`src/rtl/wb_arbiter.sv`:
```
`default_nettype none
// ============================================================================
//  Module      : wb_arbiter
//  Description : Writeback-stage arbiter. Buffers results from the ALU (src 0),
//                LSU (src 1) and MUL/DIV (src 2) in per-source FIFOs and
//                issues at most one register-file write per cycle using
//                round-robin priority. Raises wb_stall before any FIFO can
//                overflow and maintains the 64-bit retired-instruction count.
//  Ports       : clk           - clock, all state updates on the rising edge
//                rst           - asynchronous, active-low reset
//                alu_wb_inf    - src 0 result, packed exe_wb_inf_t:
//                                [38] instruction_valid, [37] register_write,
//                                [36:32] rd, [31:0] exe_result
//                mem_wb_inf    - src 1 result, same layout
//                mul_wb_inf    - src 2 result, same layout
//                wb_stall      - backpressure toward the core stall logic
//                rf_wr_en      - register-file write enable
//                rf_wr_addr    - register-file write address
//                rf_wr_data    - register-file write data
//                instret       - retired-instruction counter (wraps)
//                overflow_err  - sticky: a push was dropped at a full FIFO
//  Revision    : 1.0 - initial release
// ============================================================================
module wb_arbiter #(
    parameter int FIFO_DEPTH = 4
) (
    input  logic        clk,
    input  logic        rst,
    input  logic [38:0] alu_wb_inf,
    input  logic [38:0] mem_wb_inf,
    input  logic [38:0] mul_wb_inf,
    output logic        wb_stall,
    output logic        rf_wr_en,
    output logic [4:0]  rf_wr_addr,
    output logic [31:0] rf_wr_data,
    output logic [63:0] instret,
    output logic        overflow_err
);

    localparam int PW = $clog2(FIFO_DEPTH);
    localparam int CW = PW + 1;
    localparam int EW = 37;  // {rd, exe_result}

    localparam logic [CW-1:0] c_cnt_full  = CW'(FIFO_DEPTH);
    localparam logic [CW-1:0] c_cnt_stall = CW'(FIFO_DEPTH - 2);
    localparam logic [CW-1:0] c_cnt_one   = CW'(1);
    localparam logic [PW-1:0] c_ptr_one   = PW'(1);

    logic [38:0]   w_src      [3];
    logic [CW-1:0] w_cnt      [3];
    logic [EW-1:0] w_head     [3];
    logic          w_nonempty [3];
    logic          w_ovf_set  [3];

    logic          w_gnt_vld;
    logic [1:0]    w_gnt_idx;
    logic [EW-1:0] w_gnt_head;

    logic [1:0]    r_last_q, w_last_d;
    logic          r_rf_wr_en_q, w_rf_wr_en_d;
    logic [4:0]    r_rf_wr_addr_q, w_rf_wr_addr_d;
    logic [31:0]   r_rf_wr_data_q, w_rf_wr_data_d;
    logic [63:0]   r_instret_q, w_instret_d;
    logic          r_ovf_q, w_ovf_d;
    logic [1:0]    w_ret_cnt;

    assign w_src[0] = alu_wb_inf;
    assign w_src[1] = mem_wb_inf;
    assign w_src[2] = mul_wb_inf;

    // ------------------------------------------------------------------
    // Per-source FIFOs
    // ------------------------------------------------------------------
    for (genvar gi = 0; gi < 3; gi++) begin : g_src
        logic [PW-1:0] r_wr_ptr_q, w_wr_ptr_d;
        logic [PW-1:0] r_rd_ptr_q, w_rd_ptr_d;
        logic [CW-1:0] r_cnt_q, w_cnt_d;
        logic [EW-1:0] r_mem_q [FIFO_DEPTH];
        logic [EW-1:0] w_mem_d [FIFO_DEPTH];
        logic          w_push, w_pop, w_full, w_accept;

        always_comb begin
            w_push     = w_src[gi][38] & w_src[gi][37];
            w_pop      = w_gnt_vld & (w_gnt_idx == 2'(gi));
            w_full     = (r_cnt_q == c_cnt_full);
            // A same-cycle pop frees the head slot, so a push into a full
            // FIFO is still accepted; the write slot equals the head slot
            // and the head is read out by this same edge.
            w_accept   = w_push & (~w_full | w_pop);
            w_mem_d    = r_mem_q;
            w_wr_ptr_d = r_wr_ptr_q;
            w_rd_ptr_d = r_rd_ptr_q;
            w_cnt_d    = r_cnt_q;
            if (w_accept) begin
                w_mem_d[r_wr_ptr_q] = w_src[gi][36:0];
                w_wr_ptr_d          = r_wr_ptr_q + c_ptr_one;
            end
            if (w_pop) begin
                w_rd_ptr_d = r_rd_ptr_q + c_ptr_one;
            end
            case ({w_accept, w_pop})
                2'b10:   w_cnt_d = r_cnt_q + c_cnt_one;
                2'b01:   w_cnt_d = r_cnt_q - c_cnt_one;
                default: w_cnt_d = r_cnt_q;
            endcase
        end

        always_ff @(posedge clk or negedge rst) begin
            if (!rst) begin
                r_wr_ptr_q <= '0;
                r_rd_ptr_q <= '0;
                r_cnt_q    <= '0;
                for (int i = 0; i < FIFO_DEPTH; i++) begin
                    r_mem_q[i] <= '0;
                end
            end else begin
                r_wr_ptr_q <= w_wr_ptr_d;
                r_rd_ptr_q <= w_rd_ptr_d;
                r_cnt_q    <= w_cnt_d;
                r_mem_q    <= w_mem_d;
            end
        end

        assign w_cnt[gi]      = r_cnt_q;
        assign w_head[gi]     = r_mem_q[r_rd_ptr_q];
        assign w_nonempty[gi] = (r_cnt_q != '0);
        assign w_ovf_set[gi]  = w_push & w_full & ~w_pop;
    end

    // ------------------------------------------------------------------
    // Round-robin grant: search starts at the source after the last grant
    // ------------------------------------------------------------------
    always_comb begin
        w_gnt_vld = 1'b0;
        w_gnt_idx = 2'd0;
        case (r_last_q)
            2'd0: begin
                if      (w_nonempty[1]) begin w_gnt_vld = 1'b1; w_gnt_idx = 2'd1; end
                else if (w_nonempty[2]) begin w_gnt_vld = 1'b1; w_gnt_idx = 2'd2; end
                else if (w_nonempty[0]) begin w_gnt_vld = 1'b1; w_gnt_idx = 2'd0; end
            end
            2'd1: begin
                if      (w_nonempty[2]) begin w_gnt_vld = 1'b1; w_gnt_idx = 2'd2; end
                else if (w_nonempty[0]) begin w_gnt_vld = 1'b1; w_gnt_idx = 2'd0; end
                else if (w_nonempty[1]) begin w_gnt_vld = 1'b1; w_gnt_idx = 2'd1; end
            end
            default: begin
                if      (w_nonempty[0]) begin w_gnt_vld = 1'b1; w_gnt_idx = 2'd0; end
                else if (w_nonempty[1]) begin w_gnt_vld = 1'b1; w_gnt_idx = 2'd1; end
                else if (w_nonempty[2]) begin w_gnt_vld = 1'b1; w_gnt_idx = 2'd2; end
            end
        endcase
    end

    always_comb begin
        case (w_gnt_idx)
            2'd1:    w_gnt_head = w_head[1];
            2'd2:    w_gnt_head = w_head[2];
            default: w_gnt_head = w_head[0];
        endcase
    end

    // ------------------------------------------------------------------
    // Write port, grant pointer, retire counter, sticky overflow
    // ------------------------------------------------------------------
    always_comb begin
        w_last_d       = w_gnt_vld ? w_gnt_idx : r_last_q;
        w_rf_wr_en_d   = w_gnt_vld;
        // Address/data hold their last value when nothing is granted.
        w_rf_wr_addr_d = w_gnt_vld ? w_gnt_head[36:32] : r_rf_wr_addr_q;
        w_rf_wr_data_d = w_gnt_vld ? w_gnt_head[31:0]  : r_rf_wr_data_q;
        // Every valid instruction retires, including non-writing ones.
        w_ret_cnt      = {1'b0, w_src[0][38]} + {1'b0, w_src[1][38]} + {1'b0, w_src[2][38]};
        w_instret_d    = r_instret_q + {62'd0, w_ret_cnt};
        w_ovf_d        = r_ovf_q | w_ovf_set[0] | w_ovf_set[1] | w_ovf_set[2];
    end

    always_ff @(posedge clk or negedge rst) begin
        if (!rst) begin
            r_last_q       <= 2'd2;
            r_rf_wr_en_q   <= 1'b0;
            r_rf_wr_addr_q <= '0;
            r_rf_wr_data_q <= '0;
            r_instret_q    <= '0;
            r_ovf_q        <= 1'b0;
        end else begin
            r_last_q       <= w_last_d;
            r_rf_wr_en_q   <= w_rf_wr_en_d;
            r_rf_wr_addr_q <= w_rf_wr_addr_d;
            r_rf_wr_data_q <= w_rf_wr_data_d;
            r_instret_q    <= w_instret_d;
            r_ovf_q        <= w_ovf_d;
        end
    end

    // Two entries of headroom: one result already in flight plus one more
    // issued before the registered stall reaches the producers.
    assign wb_stall     = (w_cnt[0] >= c_cnt_stall) |
                          (w_cnt[1] >= c_cnt_stall) |
                          (w_cnt[2] >= c_cnt_stall);
    assign rf_wr_en     = r_rf_wr_en_q;
    assign rf_wr_addr   = r_rf_wr_addr_q;
    assign rf_wr_data   = r_rf_wr_data_q;
    assign instret      = r_instret_q;
    assign overflow_err = r_ovf_q;

endmodule
`default_nettype wire

```
`config.mk`:
```
export PLATFORM = asap7
export DESIGN_NAME = wb_arbiter
export DESIGN_NICKNAME = d
export VERILOG_FILES = /design/src/rtl/wb_arbiter.sv
export SDC_FILE = /design/constraint.sdc
export NUM_CORES = 1
export LEC_CHECK = 0
export BUFFER_PORTS_ARGS = -buffer_cell BUFx2_ASAP7_75t_R
export CORE_ASPECT_RATIO = 0.6
export CORE_MARGIN = 3
export CORE_UTILIZATION = 50
export CORNER = WC
export CTS_CLUSTER_SIZE = 16
export DETAILED_ROUTE_END_ITERATION = 8
export PLACE_DENSITY = 0.72
export SYNTH_ARGS = -nofsm -noshare
export SYNTH_HDL_FRONTEND = slang
export SYNTH_SLANG_ARGS = --single-unit
```
`constraint.sdc`:
```
# times in ps, capacitances in fF
create_clock -name clk -period 1420 [get_ports clk]
set_clock_uncertainty 20 [all_clocks]
set_input_delay 284 -clock clk [delete_from_list [all_inputs] [get_ports clk]]
set_output_delay 284 -clock clk [all_outputs]
set_load 1 [all_outputs]
```
# [After elaboration in Yosys (flattened, before gate mapping)]
# Index checks and enable logic that the tools add are counted.
[totals] latch_bits=0 mem_bits_ro=0 in_bits=119 ram_bits=0 wordCells=151 out_inout_bits=104 regBits=570 memories=0
[classes] n_bitwise=35 div_mod_pow=0 eq_ne=12 addsub=15 n_shift=0 n_mux=39 n_reduce_logical=11 order_cmp=12 n_mul=0
[ops] operator="148-bit bitwise mux" count=3
[ops] operator="37-bit two-way mux" count=9
[ops] operator="37-bit binary-select mux with 2-bit select" count=3
[ops] operator="37-bit demux with 2-bit select" count=3
[ops] operator="37-bit case mux with 2 select lines" count=1
[ops] operator="64-bit by 2-bit adder with 64-bit output" count=1
[ops] operator="3-bit greater-or-equal comparator (second input constant)" count=6
[ops] operator="2-bit inverter with 3-bit output" count=6
[ops] operator="3-bit case mux with 2 select lines" count=3
[ops] operator="1-bit AND" count=15
[ops] operator="2-bit by 1-bit adder with 2-bit output (second input constant)" count=6
[ops] operator="1-bit two-way mux" count=11
[ops] operator="2-bit by 1-bit == test with 1-bit output (second input constant)" count=5
[ops] operator="3-bit by 1-bit adder with 3-bit output (second input constant)" count=3
[ops] operator="3-bit == test (second input constant)" count=3
[ops] operator="3-bit by 2-bit greater-or-equal comparator with 1-bit output (second input constant)" count=3
[ops] operator="3-bit by 1-bit < comparator with 1-bit output (second input constant)" count=3
[ops] operator="3-bit nonzero test" count=3
[ops] operator="3-bit by 1-bit subtractor with 3-bit output (second input constant)" count=3
[ops] operator="2-bit == test (second input constant)" count=4
[ops] operator="2-bit two-way mux" count=4
[ops] operator="1-bit bitwise OR" count=8
[ops] operator="1-bit inverter" count=6
[ops] operator="2-bit nonzero test" count=3
[ops] operator="6 further kinds" count=9

# [Longest topological paths before layout]
# Gate-level depths: netlist of run 1.
[depth] depth_word=12 depth_mapped=12 depth_no_buf=10

# [Least setup slack after synthesis of run 1]
# No wires, ideal clock.
[synth_path] path_kind="input-to-reg" start="input port mem_wb_inf[38]" end="register r_instret_q[47], in the netlist instret[47]" cell_stages=12 setup_ps=38.4 required_time_ps=1361.6 n_path_buf=2 t_arrival_ps=954.1 path_slack_ps=407.5 cell_sequence="INVx1 > FAx1 > AND2x2 > FAx1 > OR5x2 > OR4x1 > BUFx6f > OR4x1 > BUFx6f > OR4x1 > OR3x1 > AOI21x1"
[synth_between] elab_chain_cells=3
[synth_rtl] item="from (decl)" line="30" text="input logic [38:0] mem_wb_inf,"
[synth_rtl] item="1-bit by 1-bit adder with 2-bit output" line="173" text="w_ret_cnt = {1'b0, w_src[0][38]} + {1'b0, w_src[1][38]} + {1'b0, w_src[2][38]};"
[synth_rtl] item="2-bit by 1-bit adder with 2-bit output" line="173"
[synth_rtl] item="64-bit by 2-bit adder with 64-bit output" line="174" text="w_instret_d = r_instret_q + {62'd0, w_ret_cnt};"
[synth_rtl] item="via w_instret_d[47]" line="63" text="logic [63:0] r_instret_q, w_instret_d;"
[synth_rtl] item="to (signal assigned)" line="191" text="r_instret_q <= w_instret_d;"
[synth_rtl] item="to (decl)" line="63"
# The timed path passes the listed nets, and every way through them passes these cells.
# A chain may end at the register's enable or synchronous reset.

# [Worst setup path in the final report of run 1]
[layout_path] start="input port alu_wb_inf[38]" end="register r_instret_q[47], in the netlist instret[47]"
[layout_between] elab_chain_cells=3
[layout_rtl] item="from (decl)" line="29" text="input logic [38:0] alu_wb_inf,"
[layout_rtl] item="1-bit by 1-bit adder with 2-bit output" line="173"
[layout_rtl] item="2-bit by 1-bit adder with 2-bit output" line="173"
[layout_rtl] item="64-bit by 2-bit adder with 64-bit output" line="174"
[layout_rtl] item="via w_instret_d[47]" line="63"
# The timed path passes the listed nets, and every way through them passes these cells.

==> results_dict.tcl, run 1 <==
set metrics [dict create \
    switchingPower_w 0.0006608 \
    die_h_um 28.54 \
    nets 3712 \
    hpwlAfterDp_um 6682 \
    rsz0062_at_grt "false" \
    rows 82 \
    clock_latency_ps 138 \
    io-pin-count 223 \
    cts_tree "built" \
    max-slew-margin-rel_pct -0.6664 \
    setup_violations 0 \
    min_period_ps 1024 \
    finalCritPeriodShare_pct 72.11 \
    grt_pass1_vias 24540 \
    violations "max-slew violations" \
    wl_um 9855 \
    crit_chain "BUFx2, INVx1, FAx1, AND2x2, FAx1, OR5x2, OR4x1, OR4x1, OR4x1, OR3x1, AOI21x1" \
    synthMostInstantiatedCell "DFFASRHQNx1" \
    comb_power_share_pct 46.7 \
    power_w 0.001949 \
    clock-sinks 570 \
    viasPerCell 7.595 \
    internal-power_w 0.001285 \
    holdBufCountCts 0 \
    die_w_um 43.57 \
    synth_top_area_share_pct 51.03 \
    max_freq_ghz 0.9766 \
    path_common_cell "OR4x1" \
    grt_pass1_wl_um 14740 \
    worstMarginPinSlew_ps 322.1 \
    final_area_um2 472.4 \
    status "complete, but fails checks" \
    clk_pin_slew_worst_paths_ps 18 \
    ys.flop_type "DFFASRHQNx1" \
    postRouteAntennaNets 0 \
    synth_top_cell_by_area "DFFASRHQNx1" \
    hold_class "reg2reg" \
    grt_overflow_total 0 \
    crit_required_ps 1494 \
    cts_buffers 41 \
    crit_arrival_ps 1098 \
    cp-start-kind "input port" \
    grt_max_degree 89 \
    cp_max_fo 10 \
    clk_path_buf_depth 3 \
    final-max-slew-violation-count 10 \
    crit_slowest_cell "OR5x2" \
    synth_area_per_cell_um2 0.1449 \
    post-cts-setup-buffers 0 \
    endpoint_kind "flip-flop" \
    swShare_pct 33.90 \
    yosys_register_bits 570 \
    hold_violations 0 \
    core_um2 830.9 \
    final_layout_size_suffix_gt1_share_pct 28.80 \
    firstDrtPassIters 6 \
    wl_per_cell_um 2.596 \
    mappedNetlistArea_um2 423.4 \
    peakVddDrop_v 0.002743 \
    netlist_instances 2922 \
    grt_usage_pct 9.252 \
    cts-resized-gates 0 \
    dpl-instance-area_um2 459.9 \
    synth.distinct_cells 34 \
    vias 28830 \
    synthTopCellsByCount "DFFASRHQNx1, NAND2x1, OA21x2, INVx1, OA211x2" \
    ys_warn_count 1 \
    path_buf_inv 2 \
    syn2layout_area_growth_pct 11.57 \
    dieArea_um2 1243 \
    antenna_cells 0 \
    ys_seq_area_share_pct 51.03 \
    critPathMaxStageDelay_ps 120 \
    powerDensity_nw_per_um2 4127 \
    seqPwrFrac_pct 39.4 \
    drv_cap 0 \
    io_buffers 222 \
    worstSetupPathType "in2reg" \
    routabilityCongestion 0.5607 \
    async_flop_share_pct 100.0 \
    post-route-drc-count 0 \
    num-fill-cells 4398 \
    cts-root-buf "BUFx8" \
    htreeDepth 2 \
    tns_ps 0 \
    clock_power_share_pct 14.0 \
    synth_area_leaders "DFFASRHQNx1, NAND2x1, OA21x2" \
    power.leakage_nw 4059 \
    drt_iter0_drc 929 \
    cp_top_family "simple AND/OR/NAND/NOR gates" \
    start_util_pct 50.96 \
]
==> state kept, by name (all words and copies together) (netlist names) <==
| name | cells |
|---|---|
| g_src.r_cnt_q | 9 |
| g_src.r_mem_q | 444 |
| g_src.r_rd_ptr_q | 6 |
| g_src.r_wr_ptr_q | 6 |
| instret | 64 |
| overflow_err | 1 |
| r_last_q | 2 |
| rf_wr_addr | 5 |
| rf_wr_data | 32 |
| rf_wr_en | 1 |
==> placed cells by master, fill, tap and decap left out, types with 5 or more instances in the layout <==
cell type,Yosys,routed
AND4x1,8,8
TIEHIx1,1,570
OA211x2,225,225
OR2x2,12,12
OR5x1,10,10
NOR2x1,200,200
XNOR2x2,50,50
AND2x2,20,20
OR4x1,60,60
BUFx5,0,14
OA21x2,410,410
NAND2x1,490,490
INVx1,356,352
BUFx16f,0,36
BUFx2,198,230
OR3x1,43,43
NAND3x1,5,5
BUFx6f,2,10
DFFASRHQNx1,570,570
AND3x1,10,10
BUFx8,0,6
AO21x1,203,203
AOI21x1,12,12
OAI21x1,11,11
==> layout make-up <==
| type | count | area [um2] | share of cell area [%] |
|---|---|---|---|
| tie cells | 570 | 24.93 | 5.278 |
| clock buffers | 41 | 12.42 | 2.630 |
| multi-input cells | 1794 | 176.9 | 37.45 |
| well taps | 206 | 6.007 | 1.272 |
| clock inverters | 1 | 0.1021 | 0.02161 |
| flip-flops and latches | 570 | 216.1 | 45.74 |
| repair buffers | 258 | 20.30 | 4.296 |
| inverters | 356 | 15.63 | 3.309 |
==> path summary, 6_finish.rpt <==
kind                                                    endpoint  depth (start not counted)  slack [ps]                  start
worst max-delay path                       instret[47]$_DFF_PN0_                         11         396         alu_wb_inf[38]
worst min-delay path                       instret[58]$_DFF_PN0_                          1          73  instret[58]$_DFF_PN0_
worst max register to register             instret[47]$_DFF_PN0_                          9         505   instret[0]$_DFF_PN0_
worst min register to register             instret[58]$_DFF_PN0_                          1          73  instret[58]$_DFF_PN0_
max in group asynchronous       g_src[1].r_mem_q[58]$_DFFE_PN0P_                          3         857                    rst
min in group asynchronous                   instret[1]$_DFF_PN0_                          1         132                    rst
==> metrics by stage <==
step	setup slack (ps)	hold WS, ps	cells	util [%]
after floorplan	407.5	65.51	3491	-
after global placement	276.3	70.95	3754	55.34
after detailed placement	268.1	71.11	3754	55.34
after CTS	412.4	71.12	3796	56.85
after global routing	381.6	73.51	3796	56.85
final	396.1	72.54	3796	56.85
==> kinds of logic after synthesis <==
group / count (synthesis) / synth area share [%]
AO/OA/AOI/OAI: 871 / 21.24
XOR/XNOR: 53 / 2.008
adder cells (fa/ha/maj): 2 / 0.09642
buffers and inverters: 557 / 7.176
flip-flops: 570 / 51.03
other: 1 / 0.01033
AND/OR/NAND/NOR: 868 / 18.44
==> per-layer routing <==
| layer | up-vias | routed length [um] | global-route usage (%) |
|---|---|---|---|
| M1 | 10320 | - | - |
| M2 | 16230 | 3657 | 22.82 |
| M5 | 8 | 674 | 3.848 |
| M6 | 0 | 7 | 0 |
| M7 | - | 0 | 0 |
| M3 | 1997 | 4227 | 16.22 |
| M4 | 279 | 1288 | 2.988 |
==> power groups by stage <==
| stage | clock (W) | sequential [W] | combinational, W |
|---|---|---|---|
| floorplan | 0 | 0.000751 | 0.000787 |
| global placement | 0 | 0.000771 | 0.000899 |
| detailed placement | 0 | 0.000771 | 0.000906 |
| CTS | 0.000275 | 0.000767 | 0.000910 |
| global route | 0.000288 | 0.000778 | 0.000958 |
| finish | 0.000273 | 0.000767 | 0.000910 |
Note: power is estimated with default switching activity, not from simulation.
==> inputs of run 2 (changes only) <==
==> constraint.sdc (replaced) <==
# times in ps, capacitances in fF
create_clock -name clk -period 1060 [get_ports clk]
set_clock_uncertainty 20 [all_clocks]
set_input_delay 212 -clock clk [delete_from_list [all_inputs] [get_ports clk]]
set_output_delay 212 -clock clk [all_outputs]
set_load 1 [all_outputs]
==> results_dict.tcl, run 2 (synthesis gave the netlist of run 1 again) <==
set metrics [dict create \
    die_h_um 28.54 \
    die_w_um 43.57 \
    crit_chain "BUFx2, INVx1, FAx1, AND2x2, FAx1, OR5x2, OR4x1, OR4x1, OR4x1, OR3x1, AOI21x1" \
    hold_class "in2async" \
    grt_usage_pct 9.270 \
    clock_latency_ps 138 \
    final_area_um2 473.1 \
    finalCritPeriodShare_pct 82.34 \
    hold_violations 0 \
    htreeDepth 2 \
    layout_common_cells "DFFASRHQNx1, TIEHIx1, NAND2x1" \
    worstSetupPathType "in2reg" \
    cp-start-kind "input port" \
    core_um2 830.9 \
    dpl-instance-area_um2 460.6 \
    post-route-drc-count 0 \
    drv_cap 0 \
    stdcell_count 3807 \
    antenna_cells 0 \
    vias 28820 \
    crit_required_ps 1138 \
    grt_pass1_vias 24600 \
    grt_pass1_wl_um 14790 \
    cp_max_fo 9 \
    firstDrtPassIters 4 \
    min_period_ps 872.8 \
    final-max-slew-violation-count 0 \
    wl_um 9883 \
    powerDensity_nw_per_um2 5523 \
    io-pin-count 223 \
    status "completed" \
    largest_register "g_src.r_mem_q" \
    post-cts-setup-buffers 0 \
    max_freq_ghz 1.146 \
    clk_pin_slew_worst_paths_ps 20 \
    cts_buffers 41 \
    rows 82 \
    rsz0062_at_grt "false" \
    crit_arrival_ps 951 \
    path_buf_inv 2 \
    grt_overflow_total 0 \
    start_util_pct 50.96 \
    wl_per_cell_um 2.596 \
    viasPerCell 7.569 \
    cp_top_family "simple AND/OR/NAND/NOR gates" \
    cts-root-buf "BUFx8" \
    peakVddDrop_v 0.002872 \
    dieArea_um2 1243 \
    max-slew-margin-rel_pct 7.556 \
    drt_iter0_drc 768 \
    critPathMaxStageDelay_ps 111 \
    final_layout_size_suffix_gt1_share_pct 29.02 \
    dp.cells 3765 \
    holdBufCountCts 0 \
    endpoint_kind "flip-flop" \
    cts-resized-gates 0 \
    grt_max_degree 90 \
    clk_path_buf_depth 3 \
    tns_ps 0 \
    syn2layout_area_growth_pct 11.75 \
    path_common_cell "OR4x1" \
    clock-sinks 570 \
    nets 3723 \
    hpwlAfterDp_um 6778 \
    power.leakage_nw 4073 \
    crit_slowest_cell "FAx1" \
    routabilityCongestion 0.5603 \
    io_buffers 222 \
    num-fill-cells 4317 \
    cts_tree "built" \
    largest_reg_flops 444 \
    worstMarginPinSlew_ps 295.8 \
    postRouteAntennaNets 0 \
    setup_violations 0 \
]
run 2: cell types whose count changed in the layout (fill, tap and decap cells not counted):
| cell | previous run | this run |
|---|---|---|
| BUFx2 | 230 | 236 |
| BUFx3 | 3 | 11 |
| BUFx5 | 14 | 12 |
| BUFx6f | 10 | 9 |
run 2: path summary, 6_finish.rpt:
| check | slack, ps | startpoint | endpoint | depth (start not counted) |
|---|---|---|---|---|
| worst max-delay path | 187 | alu_wb_inf[38] | instret[47]$_DFF_PN0_ | 11 |
| worst min-delay path | 66 | rst | g_src[0].r_mem_q[6]$_DFFE_PN0P_ | 1 |
| worst max register to register | 225 | instret[0]$_DFF_PN0_ | instret[47]$_DFF_PN0_ | 9 |
| worst min register to register | 74 | instret[58]$_DFF_PN0_ | instret[58]$_DFF_PN0_ | 1 |
| max in group asynchronous | 629 | rst | instret[58]$_DFF_PN0_ | 3 |
| min in group clk | 74 | instret[58]$_DFF_PN0_ | instret[58]$_DFF_PN0_ | 1 |
run 2: layout make-up:
| type | instances | area (um2) | area share (%) |
|---|---|---|---|
| clock buffer | 41 | 12.42 | 2.626 |
| clock inverter | 1 | 0.1021 | 0.02157 |
| inverter | 356 | 15.63 | 3.303 |
| multi-input combinational | 1794 | 176.9 | 37.39 |
| sequential | 570 | 216.1 | 45.67 |
| tap | 206 | 6.007 | 1.270 |
| tie | 570 | 24.93 | 5.269 |
| timing repair buffer | 269 | 21.05 | 4.450 |
run 2: report_power, final:
group          internal [W]  switching, W  leakage [nW]
Sequential         0.000845      0.000181          1460
Clock              0.000195      0.000171           273
Combinational      0.000683      0.000534          2340
run 2: stage by stage:
stage,worst slack [ps],power (W),utilization (%),hold WS [ps]
after CTS,195.9,0.002615,56.94,60.88
after global routing,171.6,0.002713,56.94,58.66
after detailed placement,53.83,0.002247,55.43,73.86
final,187.2,0.002613,56.94,65.93
after floorplan,119.5,0.002059,-,65.51
after global placement,60.57,0.002235,55.43,71.97
run 2: metal layers:
metal,vias to the layer above,GRT usage (%),wire length [um]
M1,10340,-,-
M2,16260,22.09,3588
M3,1937,16.72,4352
M4,282,3.684,1333
M5,4,3.368,587
M6,0,0,22
M7,-,0,0
run 2: worst register-to-register path, stage delays in order, from the launching register on:
cell and delay, ps:
DFFASRHQNx1 96, FAx1 118, AND2x2 51, FAx1 33
OR5x2 110, OR4x1 83, OR4x1 101, OR4x1 103
OR3x1 64, AOI21x1 21
==> inputs of run 3 (changes only) <==
--- a/config.mk
+++ b/config.mk
@@ -5,6 +5,7 @@
 export SDC_FILE = /design/constraint.sdc
 export NUM_CORES = 1
 export LEC_CHECK = 0
+export ABC_AREA = 1
 export BUFFER_PORTS_ARGS = -buffer_cell BUFx2_ASAP7_75t_R
 export CORE_ASPECT_RATIO = 0.6
 export CORE_MARGIN = 3
@@ -12,7 +13,7 @@
 export CORNER = WC
 export CTS_CLUSTER_SIZE = 16
 export DETAILED_ROUTE_END_ITERATION = 8
-export PLACE_DENSITY = 0.72
+export PLACE_DENSITY = 0.74
 export SYNTH_ARGS = -nofsm -noshare
 export SYNTH_HDL_FRONTEND = slang
 export SYNTH_SLANG_ARGS = --single-unit
==> constraint.sdc (replaced) <==
# times in ps, capacitances in fF
create_clock -name clk -period 790 [get_ports clk]
set_clock_uncertainty 20 [all_clocks]
set_input_delay 158 -clock clk [delete_from_list [all_inputs] [get_ports clk]]
set_output_delay 158 -clock clk [all_outputs]
set_load 1 [all_outputs]
==> results_dict.tcl, run 3 <==
set metrics [dict create \
    wl_um 12270 \
    final_layout_size_suffix_gt1_share_pct 14.14 \
    netlist_instances 3303 \
    ys_seq_area_share_pct 47.35 \
    postRouteAntennaNets 0 \
    cp_max_fo 6 \
    drv_cap 0 \
    synth_area_per_cell_um2 0.1382 \
    clock_latency_ps 142 \
    dpl-instance-area_um2 493.3 \
    layout_common_cells "AO21x1, DFFASRHQNx1, TIEHIx1" \
    cts-root-buf "BUFx8" \
    place_ws_ps 11.97 \
    worstSetupPathType "reg2reg" \
    ys.flop_type "DFFASRHQNx1" \
    crit_arrival_ps 777 \
    max_freq_ghz 1.449 \
    finalCritPeriodShare_pct 87.33 \
    antenna_cells 0 \
    largest_reg_flops 444 \
    crit_slowest_cell "FAx1" \
    grt_pass1_wl_um 17890 \
    largest_register "g_src.r_mem_q" \
    ys_warn_count 1 \
    rows 85 \
    die_h_um 29.40 \
    fin_hold_ws_ps 13.12 \
    grt_pass1_vias 28760 \
    start_util_pct 51.07 \
    nets 4100 \
    tns_ps 0 \
    routabilityCongestion 0.5990 \
    clk_path_buf_depth 3 \
    cp-start-kind "flip-flop" \
    utilization_pct 56.69 \
    mappedNetlistArea_um2 456.4 \
    critPathMaxStageDelay_ps 117 \
    firstDrtPassIters 4 \
    holdBufCountCts 0 \
    cts_buffers 41 \
    path_buf_inv 1 \
    htreeDepth 2 \
    clock-sinks 570 \
    crit_chain "FAx1, AND2x2, FAx1, NOR2x1, NAND2x1, NOR2x2, NAND2x1, BUFx2, NOR2x1, AND3x1, XOR2x2" \
    rsz0062_at_grt "false" \
    synth_top_area_share_pct 47.35 \
    register_area_um2 216.1 \
    reg2regPathDepth 11 \
    setup_violations 0 \
    cts-resized-gates 0 \
    dieArea_um2 1323 \
    crit_required_ps 877 \
    max-slew-margin-rel_pct 17.13 \
    wl_per_cell_um 2.925 \
    synth.distinct_cells 32 \
    cp_top_family "simple AND/OR/NAND/NOR gates" \
    syn2layout_area_growth_pct 11.00 \
    num-fill-cells 4752 \
    vias 33720 \
    min_period_ps 689.9 \
    powerDensity_nw_per_um2 7279 \
    core_um2 893.5 \
    final-max-slew-violation-count 0 \
    viasPerCell 8.040 \
    final_area_um2 506.6 \
    endpoint_kind "flip-flop" \
    worst-path-stages 11 \
    power.leakage_nw 4388 \
    drt_iter0_drc 970 \
    peakVddDrop_v 0.003189 \
    hpwlAfterDp_um 8304 \
    multi_input_area_um2 206.6 \
    post-route-drc-count 0 \
    yosys_register_bits 570 \
    synth_top_cell_by_area "DFFASRHQNx1" \
    worstMarginPinSlew_ps 265.2 \
    async_flop_share_pct 100.0 \
    post-cts-setup-buffers 0 \
    final_common_cell "AO21x1" \
    cts_tree "built" \
    synth_area_leaders "DFFASRHQNx1, AO21x1, OAI21x1" \
    die_w_um 45.00 \
    io-pin-count 223 \
    synthTopCellsByCount "AO21x1, DFFASRHQNx1, INVx1, NAND2x1, OAI21x1" \
    grt_max_degree 90 \
    grt_overflow_total 0 \
    clk_pin_slew_worst_paths_ps 21 \
    hold_violations 0 \
    status "completed" \
    hold_class "in2async" \
    grt_usage_pct 10.78 \
    io_buffers 222 \
    synthMostInstantiatedCell "AO21x1" \
    post-route-worst-setup-slack_ps 100.1 \
]
==> run 3: stage by stage <==
| step | std cells | total power, W |
|---|---|---|
| floorplan | 3872 | 0.002853 |
| global placement | 4149 | 0.003149 |
| detailed placement | 4149 | 0.003170 |
| CTS | 4194 | 0.003680 |
| global route | 4194 | 0.003812 |
| finish | 4194 | 0.003688 |
==> run 3: worst register-to-register path: stages (launching register included) <==
cell         delay [ps]
DFFASRHQNx1         105
FAx1                117
AND2x2               51
FAx1                 47
NOR2x1               41
NAND2x1              39
NOR2x2               38
NAND2x1              37
BUFx2                41
NOR2x1               24
AND3x1               44
XOR2x2               54
==> run 3: per-layer routing <==
| metal | routed length (um) | global-route usage (%) |
|---|---|---|
| M6 | 1 | 0 |
| M5 | 538 | 2.790 |
| M4 | 2172 | 4.170 |
| M2 | 4054 | 26.21 |
| M7 | 0 | 0 |
| M3 | 5500 | 19.87 |
==> run 3: cell families (layout without fill, tap and decap cells) <==
family / count (synthesis) / count (layout) / share of synthesized area, %
buffers and inverters: 592 / 701 / 7.402
AND/OR/NAND/NOR: 844 / 844 / 16.61
adder cells (fa/ha/maj): 3 / 3 / 0.1182
other: 1 / 570 / 0.009584
flip-flops: 570 / 570 / 47.35
XOR/XNOR: 66 / 66 / 2.319
AO/OA/AOI/OAI: 1227 / 1227 / 26.19
==> run 3: area by class of cell <==
class                      instances  share of cell area, %
clock inverter                     2                0.04893
clock buffer                      43                  2.579
tie                              570                  4.922
timing repair buffer             305                  4.697
inverter                         351                  3.094
tap                              213                  1.226
sequential                       570                  42.65
multi-input combinational       2140                  40.78
==> run 3: worst paths after layout <==
path | endpoint | slack (ps) | startpoint
max reg2reg | instret[35]$_DFF_PN0_ | 100 | instret[0]$_DFF_PN0_
max in group asynchronous | g_src[2].r_mem_q[0]$_DFFE_PN0P_ | 499 | rst
min in group clk | g_src[1].r_mem_q[16]$_DFFE_PN0P_ | 31 | mem_wb_inf[16]
max | instret[35]$_DFF_PN0_ | 100 | instret[0]$_DFF_PN0_
min reg2reg | rf_wr_data[15]$_DFFE_PN0P_ | 63 | rf_wr_data[15]$_DFFE_PN0P_
min | instret[36]$_DFF_PN0_ | 13 | rst
==> run 3: where the power goes <==
| part | switching, W | total (W) | internal [W] |
|---|---|---|---|
| combinational | 0.00103 | 0.00188 | 0.000844 |
| sequential | 0.000188 | 0.00130 | 0.00111 |
| clock | 0.000237 | 0.000513 | 0.000276 |
| total | 0.00146 | 0.00369 | 0.00223 |
